===== src/rtl/uart_receive_datapath.sv =====
// UART receive datapath: input synchroniser, 3-sample majority vote, frame
// shift register and counter, receive buffer and sticky line-status flags.
module uart_receive_datapath #(
   parameter int SYNC_STAGES = 2
) (
   input  logic       pclk,
   input  logic       presetn,
   input  logic       uart_rxd,
   input  logic [1:0] wls,
   input  logic       pen,
   input  logic       eps,
   input  logic       voting_shift_en,
   input  logic       receive_shift_en,
   input  logic       receive_frame_counter_en,
   input  logic       receive_frame_counter_clear,
   input  logic       error_check,
   input  logic       receive_load_en,
   input  logic       rbr_read,
   input  logic       lsr_read,
   output logic       rx_data,
   output logic       all_zero,
   output logic       receive_done,
   output logic [7:0] rbr,
   output logic       dr,
   output logic       oe,
   output logic       pe,
   output logic       fe,
   output logic       bi
);

   logic [SYNC_STAGES-1:0] sync;
   logic                   rxd_s;
   logic [2:0]             vote;
   logic [3:0]             cnt;
   logic [9:0]             sh;
   logic [9:0]             f;
   logic [3:0]             nd;
   logic [3:0]             flen;
   logic [3:0]             shamt;
   logic [3:0]             stop_idx;
   logic [7:0]             data_mask;
   logic [7:0]             data;
   logic                   parity_bit;
   logic                   stop_bit;
   logic                   perr;
   logic                   oe_set;

   always_ff @(posedge pclk or negedge presetn) begin
      if (!presetn) begin
         sync <= '1;
      end else begin
         sync <= {sync[SYNC_STAGES-2:0], uart_rxd};
      end
   end

   assign rxd_s = sync[SYNC_STAGES-1];

   always_ff @(posedge pclk or negedge presetn) begin
      if (!presetn) begin
         vote <= 3'b111;
      end else if (voting_shift_en) begin
         vote <= {vote[1:0], rxd_s};
      end
   end

   assign rx_data = (vote[0] & vote[1]) | (vote[0] & vote[2]) | (vote[1] & vote[2]);

   // Frame geometry follows the live line configuration.
   assign nd        = 4'd5 + {2'b00, wls};
   assign flen      = nd + {3'b000, pen} + 4'd1;
   assign shamt     = 4'd10 - flen;
   assign stop_idx  = nd + {3'b000, pen};
   assign data_mask = 8'hFF >> (2'd3 - wls);

   always_ff @(posedge pclk or negedge presetn) begin
      if (!presetn) begin
         cnt <= 4'd0;
      end else if (receive_frame_counter_clear) begin
         cnt <= 4'd0;
      end else if (receive_frame_counter_en && (cnt != 4'hF)) begin
         cnt <= cnt + 4'd1;
      end
   end

   assign receive_done = (cnt == flen);

   always_ff @(posedge pclk or negedge presetn) begin
      if (!presetn) begin
         sh <= 10'd0;
      end else if (receive_shift_en) begin
         sh <= {rx_data, sh[9:1]};
      end
   end

   // Zero-filled right shift leaves only the frame bits, so f==0 covers them all.
   assign f          = sh >> shamt;
   assign all_zero   = (f == 10'd0);
   assign data       = f[7:0] & data_mask;
   assign parity_bit = f[nd];
   assign stop_bit   = f[stop_idx];
   assign perr       = pen & (^data ^ parity_bit ^ ~eps);

   assign oe_set = receive_load_en & dr & ~rbr_read;

   always_ff @(posedge pclk or negedge presetn) begin
      if (!presetn) begin
         rbr <= 8'h00;
         dr  <= 1'b0;
      end else begin
         if (receive_load_en) begin
            rbr <= data;
            dr  <= 1'b1;
         end else if (rbr_read) begin
            dr  <= 1'b0;
         end
      end
   end

   // Set terms are OR-ed after the clear so a coincident set wins.
   always_ff @(posedge pclk or negedge presetn) begin
      if (!presetn) begin
         oe <= 1'b0;
         pe <= 1'b0;
         fe <= 1'b0;
         bi <= 1'b0;
      end else begin
         oe <= (oe & ~lsr_read) | oe_set;
         pe <= (pe & ~lsr_read) | (error_check & perr);
         fe <= (fe & ~lsr_read) | (error_check & ~stop_bit);
         bi <= (bi & ~lsr_read) | (error_check & all_zero);
      end
   end

endmodule


===== config.mk =====
export PLATFORM = ihp-sg13g2
export DESIGN_NAME = uart_receive_datapath
export DESIGN_NICKNAME = d
export VERILOG_FILES = /design/src/rtl/uart_receive_datapath.sv
export SDC_FILE = /design/constraint.sdc
export NUM_CORES = 1
export LEC_CHECK = 0
export BUFFER_PORTS_ARGS = -buffer_cell sg13g2_buf_4
export CORE_UTILIZATION = 62
export DETAILED_ROUTE_END_ITERATION = 10
export HOLD_SLACK_MARGIN = 0.02
export PLACE_DENSITY = 0.87
export SLEW_MARGIN = 10
export SYNTH_ARGS = -nofsm -noshare
export SYNTH_HDL_FRONTEND = slang
export SYNTH_SLANG_ARGS = --single-unit

===== constraint.sdc =====
create_clock -name pclk -period 3.3 [get_ports pclk]
set_input_delay 0.33 -clock pclk [delete_from_list [all_inputs] [get_ports pclk]]
set_output_delay 0.33 -clock pclk [all_outputs]
set_load 0.1 [all_outputs]

# Yosys cells after proc, flatten, opt, wreduce, memory -nomap -nowiden
# Index checks and enable logic that the tools add are counted.
# classes
shifts,2
eq_ne,2
n_reduce_logical,5
n_mux,8
magnitude_cmp,2
bitwise,26
add_sub_neg,6
# ops
operator,n
$and 1x1->1,13
$logic_not 10->1,1
$lt 4x5->1 const B,2
$shr 10x4->10,1
$add 4x1->4 const B,2
$and 8x8->8,1
$bmux 1 s4,2
$mux 4,2
$reduce_xor 8->1,1
$shr 8x2->8 const A,1
$or 1x1->1,6
$add 3x2->4 const A,1
$add 4x1->4,1
$eq 4x4->1,1
$mux 1,4
$ne 4x4->1 const B,1
$not 1->1,4
$reduce_bool 2->1,2
$sub 4x4->4 const A,1
$sub 2x2->2 const A,1
$xor 1x1->1,2
$logic_and 1x1->1,1
# totals
input_bits,15
word_cells,61
ff_bits,32
output_inout_bits,16

# Depth between registers and ports, before layout
# Gate-level depths: netlist of run 1.
# logic_depth
word_depth,12
depth_mapped,9
depth_no_buf,7

# Worst setup path before layout of run 1
# OpenSTA, ideal clock, no wires.
# synth_path
path_type,in2reg
startpoint,input port pen
endpoint,register bi
setup_slack_ns,1.260
t_arrival_ns,1.917
setup_ns,0.123
cell_stages,8
required_time_ns,3.177
n_path_buf,2
cell_sequence,buf_8 -> buf_1 -> nor2b_1 -> a21oi_1 -> o21ai_1 -> a221oi_1 -> nor4_2 -> a21o_1
# synth_between
elab_chain_cells,7
# synth_lines
item,line_no,rtl
"start, declared",10,"input logic pen,"
$add 4x1->4 (2 in a row),70,"assign flen = nd + {3'b000, pen} + 4'd1;"
$sub 4x4->4,71,assign shamt = 4'd10 - flen;
$shr 10x4->10,96,assign f = sh >> shamt;
$logic_not 10->1,97,assign all_zero = (f == 10'd0);
named net all_zero,21,"output logic all_zero,"
$and 1x1->1,130,bi <= (bi & ~lsr_read) | (error_check & all_zero);
$or 1x1->1,130,
"end signal, assigned",130,
"end, declared",28,output logic bi
# The timed path passes the listed nets, and every way through them passes these cells.
# A chain may end at the register's enable or synchronous reset.

# Worst setup path in the final report of run 1
# layout_path
startpoint,input port pen
endpoint,output port all_zero
# layout_between
elab_chain_cells,5
# layout_lines
item,line_no
$add 4x1->4 (2 in a row),70
$sub 4x4->4,71
$shr 10x4->10,96
$logic_not 10->1,97
"end, declared",21
# Every way passes these cells.

==> results_dict.tcl, run 1 <==
set metrics [dict create \
    ys_types 29 \
    fin_area_mm2 0.00415 \
    cts_setup_buffers 0 \
    worst-path-max-fanout 8 \
    hold_violations 0 \
    clkLatencyLatePin_ns 0.22 \
    die_area_mm2 0.0125 \
    setup_violations 0 \
    drv_fanout 0 \
    yosys_register_bits 32 \
    start_util 0.665 \
    grt_first_pass_wirelength_um 10200 \
    worstSetupPathType "in2out" \
    cts.sinks 32 \
    rsz0062_at_grt "false" \
    drc 0 \
    grt_pass1_vias 1605 \
    ant_nets 0 \
    n_antenna_cell 0 \
    ir_drop_mv 4.15 \
    core_mm2 0.00548 \
    cts_tree "done" \
    dp_hpwl_um 4880 \
    grt_max_degree 9 \
    die_x_um 112 \
    vias 1559 \
    final_common_cell "buf_4" \
    clkTransAtPathRegs_ns 0.04 \
    die_h_um 112 \
    synth_fp_nets 208 \
    cts-root-buf "buf_4" \
    drv_slew 0 \
    grt-ovfl-total 0 \
    ff_latch_area_mm2 0.00157 \
    routed_wl_um 6200 \
    min_period_ns 2.14 \
    drt-initial-drc-count 105 \
    cts_buffers 9 \
    dr.pass1.iters 4 \
    place_area_mm2 0.00402 \
    hold_class "reg2reg" \
    clk_path_buf_depth 2 \
    cellPowerDensity_mw_per_mm2 325 \
    p_leak_nw 117 \
    tap_cells 0 \
    endpoint_kind "output port" \
    rows 19 \
    syn2layout_area_growth_pct 14.0 \
    fill_cells 216 \
    tightest_slew_ns 0.246 \
    syn_inst 193 \
    drive_above_1_share 0.202 \
    ctsResizeCount 0 \
    synth_area_mm2 0.00364 \
    fin_skew_ns 0.00351 \
    maxCapViolations 0 \
    wl_per_cell_um 26.1 \
    cts-hold-fix-buffers 0 \
    ys_seq_area_frac 0.430 \
    place_congestion 0.491 \
    fin_tns_setup_ns 0 \
    io_buffers 30 \
    cp-start-kind "primary input" \
    io_pins 31 \
    arrival_ns 1.81 \
    period_share 0.647 \
    via_per_inst 6.55 \
    slew_headroom 0.902 \
    htreeDepth 3 \
    final_cell_mix "buf_4, dfrbpq_1, mux2_1" \
    grt_use_total 0.0746 \
    antenna_found_initial 0 \
    cp.required_ns 2.97 \
    avgSynthCellArea_um2 18.9 \
    yosysWarnings 1 \
    multi_input_area_mm2 0.00185 \
    layout.nets 255 \
    max_freq_mhz 468 \
    status "finished, final reports clean" \
]
[synthesized netlist by cell type]
library cell  count  area [µm²]
mux2_2            7         140
nor2_1            9        65.3
a21o_1            2        25.4
buf_8             1        23.6
and2_1            1        9.07
dfrbpq_1         32        1570
nand2b_1          9        81.6
nand3b_1          2        25.4
nand2_1          13        94.3
buf_16            2        90.7
inv_1             8        43.5
mux4_1            5         191
nor2b_1           4        36.3
or2_1             3        27.2
nand3_1           5        45.4
mux2_1           28         508
nor4_2            1        21.8
a22oi_1           1        10.8
buf_1             6        43.5
xor2_1            2        29.0
and3_1            1        12.7
xnor2_1          13         189
nor3_1            2        18.1
a221oi_1          2        29.0
a21oi_1           9        81.6
nor4_1            2        21.8
buf_4             1        14.5
inv_2             1        7.26
o21ai_1          21         191
[metrics by stage]
step | power (mW) | std cells | utilization | hold slack (ns) | worst slack, ns
finish | 1.35 | 238 | 0.758 | 0.206 | 1.16
detailed placement | 1.17 | 229 | 0.734 | 0.190 | 1.21
floorplan | 1.05 | 193 | - | 0.184 | 1.26
global route | 1.42 | 238 | 0.758 | 0.206 | 1.04
CTS | 1.36 | 238 | 0.758 | 0.210 | 1.19
global placement | 1.15 | 229 | 0.734 | 0.188 | 1.27
[per-layer routing]
layer / wire (µm) / vias to the layer above / track usage
Metal5: 0 / - / 0
Metal4: 309 / 0 / 0.00154
Metal3: 2520 / 50 / 0.100
Metal2: 3380 / 713 / 0.211
Metal1: - / 796 / -
[power breakdown]
group | internal [mW] | total (mW) | switching (mW)
clock network | 0.0994 | 0.186 | 0.0864
registers | 0.628 | 0.680 | 0.0513
logic | 0.203 | 0.485 | 0.282
[final cells by class]
type / count / share of cell area
clock buffer: 9 / 0.0315
inverter: 9 / 0.0122
multi-input combinational: 142 / 0.446
sequential: 32 / 0.377
timing repair buffer: 46 / 0.133
[worst max-delay path, cell delays in order]
cell and delay, ns:
buf_4 0.08, buf_1 0.15, buf_1 0.19, buf_1 0.20
nor2b_1 0.14, a21oi_1 0.08, o21ai_1 0.09, a221oi_1 0.11
nor4_2 0.21, buf_4 0.22
[final timing paths]
| kind | cells after the start | slack [ns] | to | from |
|---|---|---|---|---|
| min | 0 | 0.21 | sync[1]$_DFF_PN1_ | sync[0]$_DFF_PN1_ |
| min reg2reg | 0 | 0.21 | sync[1]$_DFF_PN1_ | sync[0]$_DFF_PN1_ |
| min in group asynchronous | 1 | 0.30 | sh[7]$_DFFE_PN0P_ | presetn |
| max | 10 | 1.16 | all_zero | pen |
| max in group asynchronous | 3 | 2.51 | rbr[3]$_DFFE_PN0P_ | presetn |
| max reg2reg | 8 | 1.80 | pe$_DFF_PN0_ | sh[7]$_DFFE_PN0P_ |
[cell families (layout without fill, tap and decap cells)]
family                 Yosys count  in the layout  synth area share
AO/OA/AOI/OAI                   35             35            0.0926
XOR/XNOR                        15             15            0.0598
buffers and inverters           19             64            0.0613
flip-flops                      32             32             0.430
multiplexers                    40             40             0.230
AND/OR/NAND/NOR                 52             52             0.126
[registers in the layout, indices dropped and copies added, names as in the netlist, 2 cells and up]
signal	flops
sync	2
rbr	8
cnt	4
vote	3
sh	10
No activity file was read; power rests on OpenSTA's default activity.
==> inputs of run 2 (changes only) <==
Settings changed: CORE_UTILIZATION 62 to 52, PLACE_DENSITY 0.87 to 0.77.
Clock period 3.3 ns to 1.9 ns, I/O delays scaled along.
==> run 2 against run 1 <==
- design area down 0.22%
- global-route usage down 0.88 points
- highest routed layer is now Metal5
- sequential share of layout area up 0.083 points
- critical path depth up 1
- final cell count down 0.84%
- sequential cell count unchanged
- wire length down 1.1%
- total power up 73%
- sequential power up 74%
- core utilization down 13 points
- critical endpoint unchanged
==> results_dict.tcl, run 2 (synthesis results as in run 1) <==
set metrics [dict create \
    status "finished, final reports clean" \
    cts_buffers 9 \
    maxCapViolations 0 \
    critPathBufInv 5 \
    reg_top3 "sh (10), rbr (8), cnt (4)" \
    cp-start-kind "primary input" \
    rr_worst_depth 8 \
    wirelength_metal2_um 3190 \
    grt_max_degree 9 \
    io_buffers 30 \
    cts.sinks 32 \
    tap_cells 0 \
    n_antenna_cell 0 \
    wl_per_cell_um 26.0 \
    ctsResizeCount 0 \
    endpoint_kind "output port" \
    p_leak_nw 179 \
    final_cell_mix "buf_4, dfrbpq_1, mux2_1" \
    worstSetupPathType "in2out" \
    cp.required_ns 1.71 \
    routed_wl_um 6130 \
    grt.metal3_usage 0.0964 \
    arrival_ns 1.48 \
    r2r_end "pe$_DFF_PN0_" \
    drt-initial-drc-count 87 \
    hold_class "in2reg" \
    grt_use_metal4 0.00303 \
    rsz0062_at_grt "false" \
    busiest_layer "Metal2" \
    antenna_found_initial 0 \
    die_x_um 119 \
    dr.pass1.iters 4 \
    rows 21 \
    grt_use_total 0.0658 \
    drive_above_1_share 0.216 \
    layout.nets 253 \
    r2r-start "sh[7]$_DFFE_PN0P_" \
    clkTransAtPathRegs_ns 0.04 \
    largest_reg_flops 10 \
    crit_family "buffers and inverters" \
    drv_fanout 0 \
    ant_nets 0 \
    cts_setup_buffers 0 \
    route.metal3.wl_um 2630 \
    power_mw 2.34 \
    dp_hpwl_um 4700 \
    clk_path_buf_depth 2 \
    die_h_um 119 \
    ir_drop_mv 3.16 \
    io_pins 31 \
    tightest_slew_ns 0.225 \
    start_util 0.553 \
    hold_violations 0 \
    clkLatencyLatePin_ns 0.22 \
    crit_start "pen" \
    core_mm2 0.00659 \
    setup_violations 0 \
    cellPowerDensity_mw_per_mm2 565 \
    setup_slack_ns 0.228 \
    crit_cells 11 \
    place_congestion 0.468 \
    worst-path-max-fanout 8 \
    gr-usage-metal2 0.174 \
    dp_slack_ns 0.267 \
    vias 1539 \
    min_period_ns 1.67 \
    crit_chain "buf_4 > buf_2 > buf_1 > buf_1 > nand2b_1 > nor2_1 > o21ai_1 > o21ai_1 > nand2b_1 > nor4_2 > buf_4" \
    cp-endpoint "all_zero" \
    grt_pass1_vias 1656 \
    cts-hold-fix-buffers 0 \
    fill_cells 333 \
    syn2layout_area_growth_pct 13.7 \
    period_share 0.880 \
    via_per_inst 6.52 \
    fin_skew_ns 0.00527 \
    slew_headroom 0.910 \
    final_common_cell "buf_4" \
    final_util 0.629 \
    cpPeakStageDelay_ns 0.22 \
    htreeDepth 3 \
    drv_slew 0 \
    fin_tns_setup_ns 0 \
    r2r_slack_ns 0.45 \
    cts_tree "done" \
    drc 0 \
    cts-root-buf "buf_4" \
    hold_ws_ns 0.0862 \
    largest_register "sh" \
    grt-ovfl-total 0 \
    wl_metal4_um 298 \
    crit_slowest_cell "buf_4" \
    die_area_mm2 0.0141 \
    grt_first_pass_wirelength_um 10300 \
    max_freq_mhz 598 \
]
==> run 2: worst reg2reg max path, delay by kind of cell, from the launching register on <==
family	cells	stage delay [ns]
AOI/OAI and AO/OA	3	0.38
xor gates and xnor gates	3	0.42
buffers and inverters	1	0.15
DFF	1	0.22
and+or+nand+nor	1	0.16
==> run 2: per-stage QoR <==
step | cell area (µm²) | instances
6_report | 4140 | 236
5_1_grt | 4140 | 236
4_1_cts | 4140 | 236
3_5_place_dp | 4010 | 227
3_3_place_gp | 4010 | 227
2_1_floorplan | 3640 | 193
==> run 2: worst min path at each step <==
stage	start	to	slack [ns]	cells after the start
2_1_floorplan	sync[0]$_DFF_PN1_	sync[1]$_DFF_PN1_	0.18	0
3_3_place_gp	sync[0]$_DFF_PN1_	sync[1]$_DFF_PN1_	0.19	0
3_5_place_dp	sync[0]$_DFF_PN1_	sync[1]$_DFF_PN1_	0.19	0
4_1_cts	uart_rxd	sync[0]$_DFF_PN1_	0.08	2
5_1_grt	uart_rxd	sync[0]$_DFF_PN1_	0.06	2
6_report	uart_rxd	sync[0]$_DFF_PN1_	0.09	2
==> run 2: metal layers <==
layer,part of all wire,up-vias
Metal1,-,793
Metal2,0.52,693
Metal3,0.43,47
Metal4,0.049,6
Metal5,0.0028,-
==> run 2: report_power, final <==
group	internal, mW	total (mW)	switching, mW
Sequential	1.09	1.18	0.0916
Combinational	0.353	0.835	0.482
Clock	0.173	0.323	0.150
==> run 2: final cells by class <==
class / count / area, µm² / area share
clock buffer: 9 / 131 / 0.0315
timing repair buffer: 44 / 543 / 0.131
inverter: 9 / 50.8 / 0.0123
multi-input combinational: 142 / 1850 / 0.447
sequential: 32 / 1570 / 0.378
==> inputs of run 3 (changes only) <==
Settings changed: CAP_MARGIN from default to 30, CELL_PAD_IN_SITES_DETAIL_PLACEMENT from default to 1, CELL_PAD_IN_SITES_GLOBAL_PLACEMENT from default to 1, CORE_UTILIZATION 52 to 43, MAX_ROUTING_LAYER from default to Metal4, PLACE_DENSITY 0.77 to 0.78.
==> run 3 against run 2 <==
- design area is essentially flat
- core utilization fell by 11 points
- final cell count is the same
- combinational power up 0.5%
- clock skew up 0.0022 ns
- critical path depth decreased by 4
- global-route usage grew 1.7 points
- largest power group unchanged
- via count is 3.8% lower
- critical path type is now reg2out
- setup slack worse by 0.035 ns
- clock-buffer cell count unchanged
- total power is 0.19% higher
- critical endpoint unchanged
- non-clock buffer count stayed put
==> results_dict.tcl, run 3 (synthesis results as in run 1) <==
set metrics [dict create \
    hold_violations 0 \
    grt_max_degree 9 \
    die_h_um 127 \
    layout.nets 253 \
    cts_buffers 9 \
    cts_tree "done" \
    cts.sinks 32 \
    route.metal3.wl_um 2850 \
    dr.pass1.iters 4 \
    largest_reg_flops 10 \
    reg_top3 "sh (10), rbr (8), cnt (4)" \
    r2r_end "pe$_DFF_PN0_" \
    via_per_inst 6.28 \
    wl_metal4_um 108 \
    min_period_ns 1.71 \
    ir_drop_mv 3.04 \
    fin_skew_ns 0.00748 \
    clkTransAtPathRegs_ns 0.04 \
    rows 23 \
    rr_worst_depth 8 \
    r2r_slack_ns 0.40 \
    cp-start-kind "register" \
    drv_slew 0 \
    largest_register "sh" \
    rsz0062_at_grt "false" \
    n_antenna_cell 0 \
    antenna_found_initial 0 \
    core_mm2 0.00797 \
    slew_headroom 0.889 \
    htreeDepth 3 \
    drive_above_1_share 0.212 \
    arrival_ns 1.52 \
    die_area_mm2 0.0161 \
    hold_class "in2reg" \
    grt_use_total 0.0833 \
    crit_chain "buf_1 > mux2_1 > mux4_1 > nor2_1 > o21ai_1 > nor4_2 > buf_4" \
    cpPeakStageDelay_ns 0.25 \
    cts-root-buf "buf_4" \
    grt-ovfl-total 0 \
    die_x_um 127 \
    dp_hpwl_um 4970 \
    p_leak_nw 248 \
    io_pins 31 \
    tightest_slew_ns 0.279 \
    place_congestion 0.586 \
    ant_nets 0 \
    finalNonFillerCells 236 \
    final_common_cell "buf_4" \
    cp-endpoint "all_zero" \
    setup_violations 0 \
    drt-initial-drc-count 99 \
    ctsResizeCount 0 \
    start_util 0.457 \
    ff_latch_area_mm2 0.00157 \
    tap_cells 0 \
    worst-path-max-fanout 6 \
    worstSetupPathType "reg2out" \
    cellPowerDensity_mw_per_mm2 566 \
    cp.required_ns 1.71 \
    drc 0 \
    cts_setup_buffers 0 \
    status "finished, final reports clean" \
    wirelength_metal2_um 3410 \
    crit_start "sh[7]$_DFFE_PN0P_" \
    fin_tns_setup_ns 0 \
    wl_per_cell_um 27.0 \
    fill_cells 511 \
    clk_path_buf_depth 2 \
    r2r-start "sh[7]$_DFFE_PN0P_" \
    io_buffers 30 \
    drv_fanout 0 \
    grt_first_pass_wirelength_um 10600 \
    crit_slowest_cell "mux4_1" \
    maxCapViolations 0 \
    dp.cells 227 \
    period_share 0.898 \
    syn2layout_area_growth_pct 13.7 \
    grt_pass1_vias 1671 \
    multi_input_area_mm2 0.00185 \
    max_freq_mhz 586 \
    vias 1481 \
    endpoint_kind "output port" \
    clkLatencyLatePin_ns 0.22 \
    cts-hold-fix-buffers 0 \
    routed_wl_um 6370 \
    final_cell_mix "buf_4, dfrbpq_1, mux2_1" \
]
run 3: through the flow:
step                      area [µm²]  utilization  hold slack, ns  power (mW)  worst slack [ns]
after floorplan                 3640            -           0.184        1.82          0.000252
after global placement          4010        0.503           0.184        2.02             0.244
after detailed placement        4010        0.503           0.186        2.04             0.211
after CTS                       4140        0.520          0.0784        2.37             0.178
after global routing            4140        0.520          0.0589        2.47            0.0602
final                           4140        0.520          0.0878        2.35             0.193
run 3: layout make-up:
type	instances	area share
timing repair buffer	44	0.131
inverter	9	0.0123
sequential	32	0.378
clock buffer	9	0.0315
multi-input combinational	142	0.447
run 3: how the worst min path moves through the flow:
stage          slack [ns]           endpoint  cells after the start               from
6_report             0.09  sync[0]$_DFF_PN1_                      2           uart_rxd
5_1_grt              0.06  sync[0]$_DFF_PN1_                      2           uart_rxd
4_1_cts              0.08  sync[0]$_DFF_PN1_                      2           uart_rxd
3_5_place_dp         0.19  sync[1]$_DFF_PN1_                      0  sync[0]$_DFF_PN1_
3_3_place_gp         0.18  sync[1]$_DFF_PN1_                      0  sync[0]$_DFF_PN1_
2_1_floorplan        0.18  sync[1]$_DFF_PN1_                      0  sync[0]$_DFF_PN1_
run 3: per-layer routing:
layer | part of all wire | vias up | global-route usage
Metal5 | 0 | - | -
Metal4 | 0.017 | 0 | 0.00147
Metal3 | 0.45 | 17 | 0.0930
Metal2 | 0.54 | 663 | 0.152
Metal1 | - | 801 | -
run 3: critical path: cells and delay by family, from the launching register on:
family,cells,cell delay (ns)
simple gates,2,0.23
compound gates,1,0.07
mux,2,0.42
buf+inv,2,0.34
flops,1,0.23
run 3: power by group:
| group | total [mW] | internal, mW | switching, mW |
|---|---|---|---|
| sequential | 1.18 | 1.09 | 0.0916 |
| combinational | 0.839 | 0.353 | 0.486 |
| clock | 0.324 | 0.173 | 0.151 |
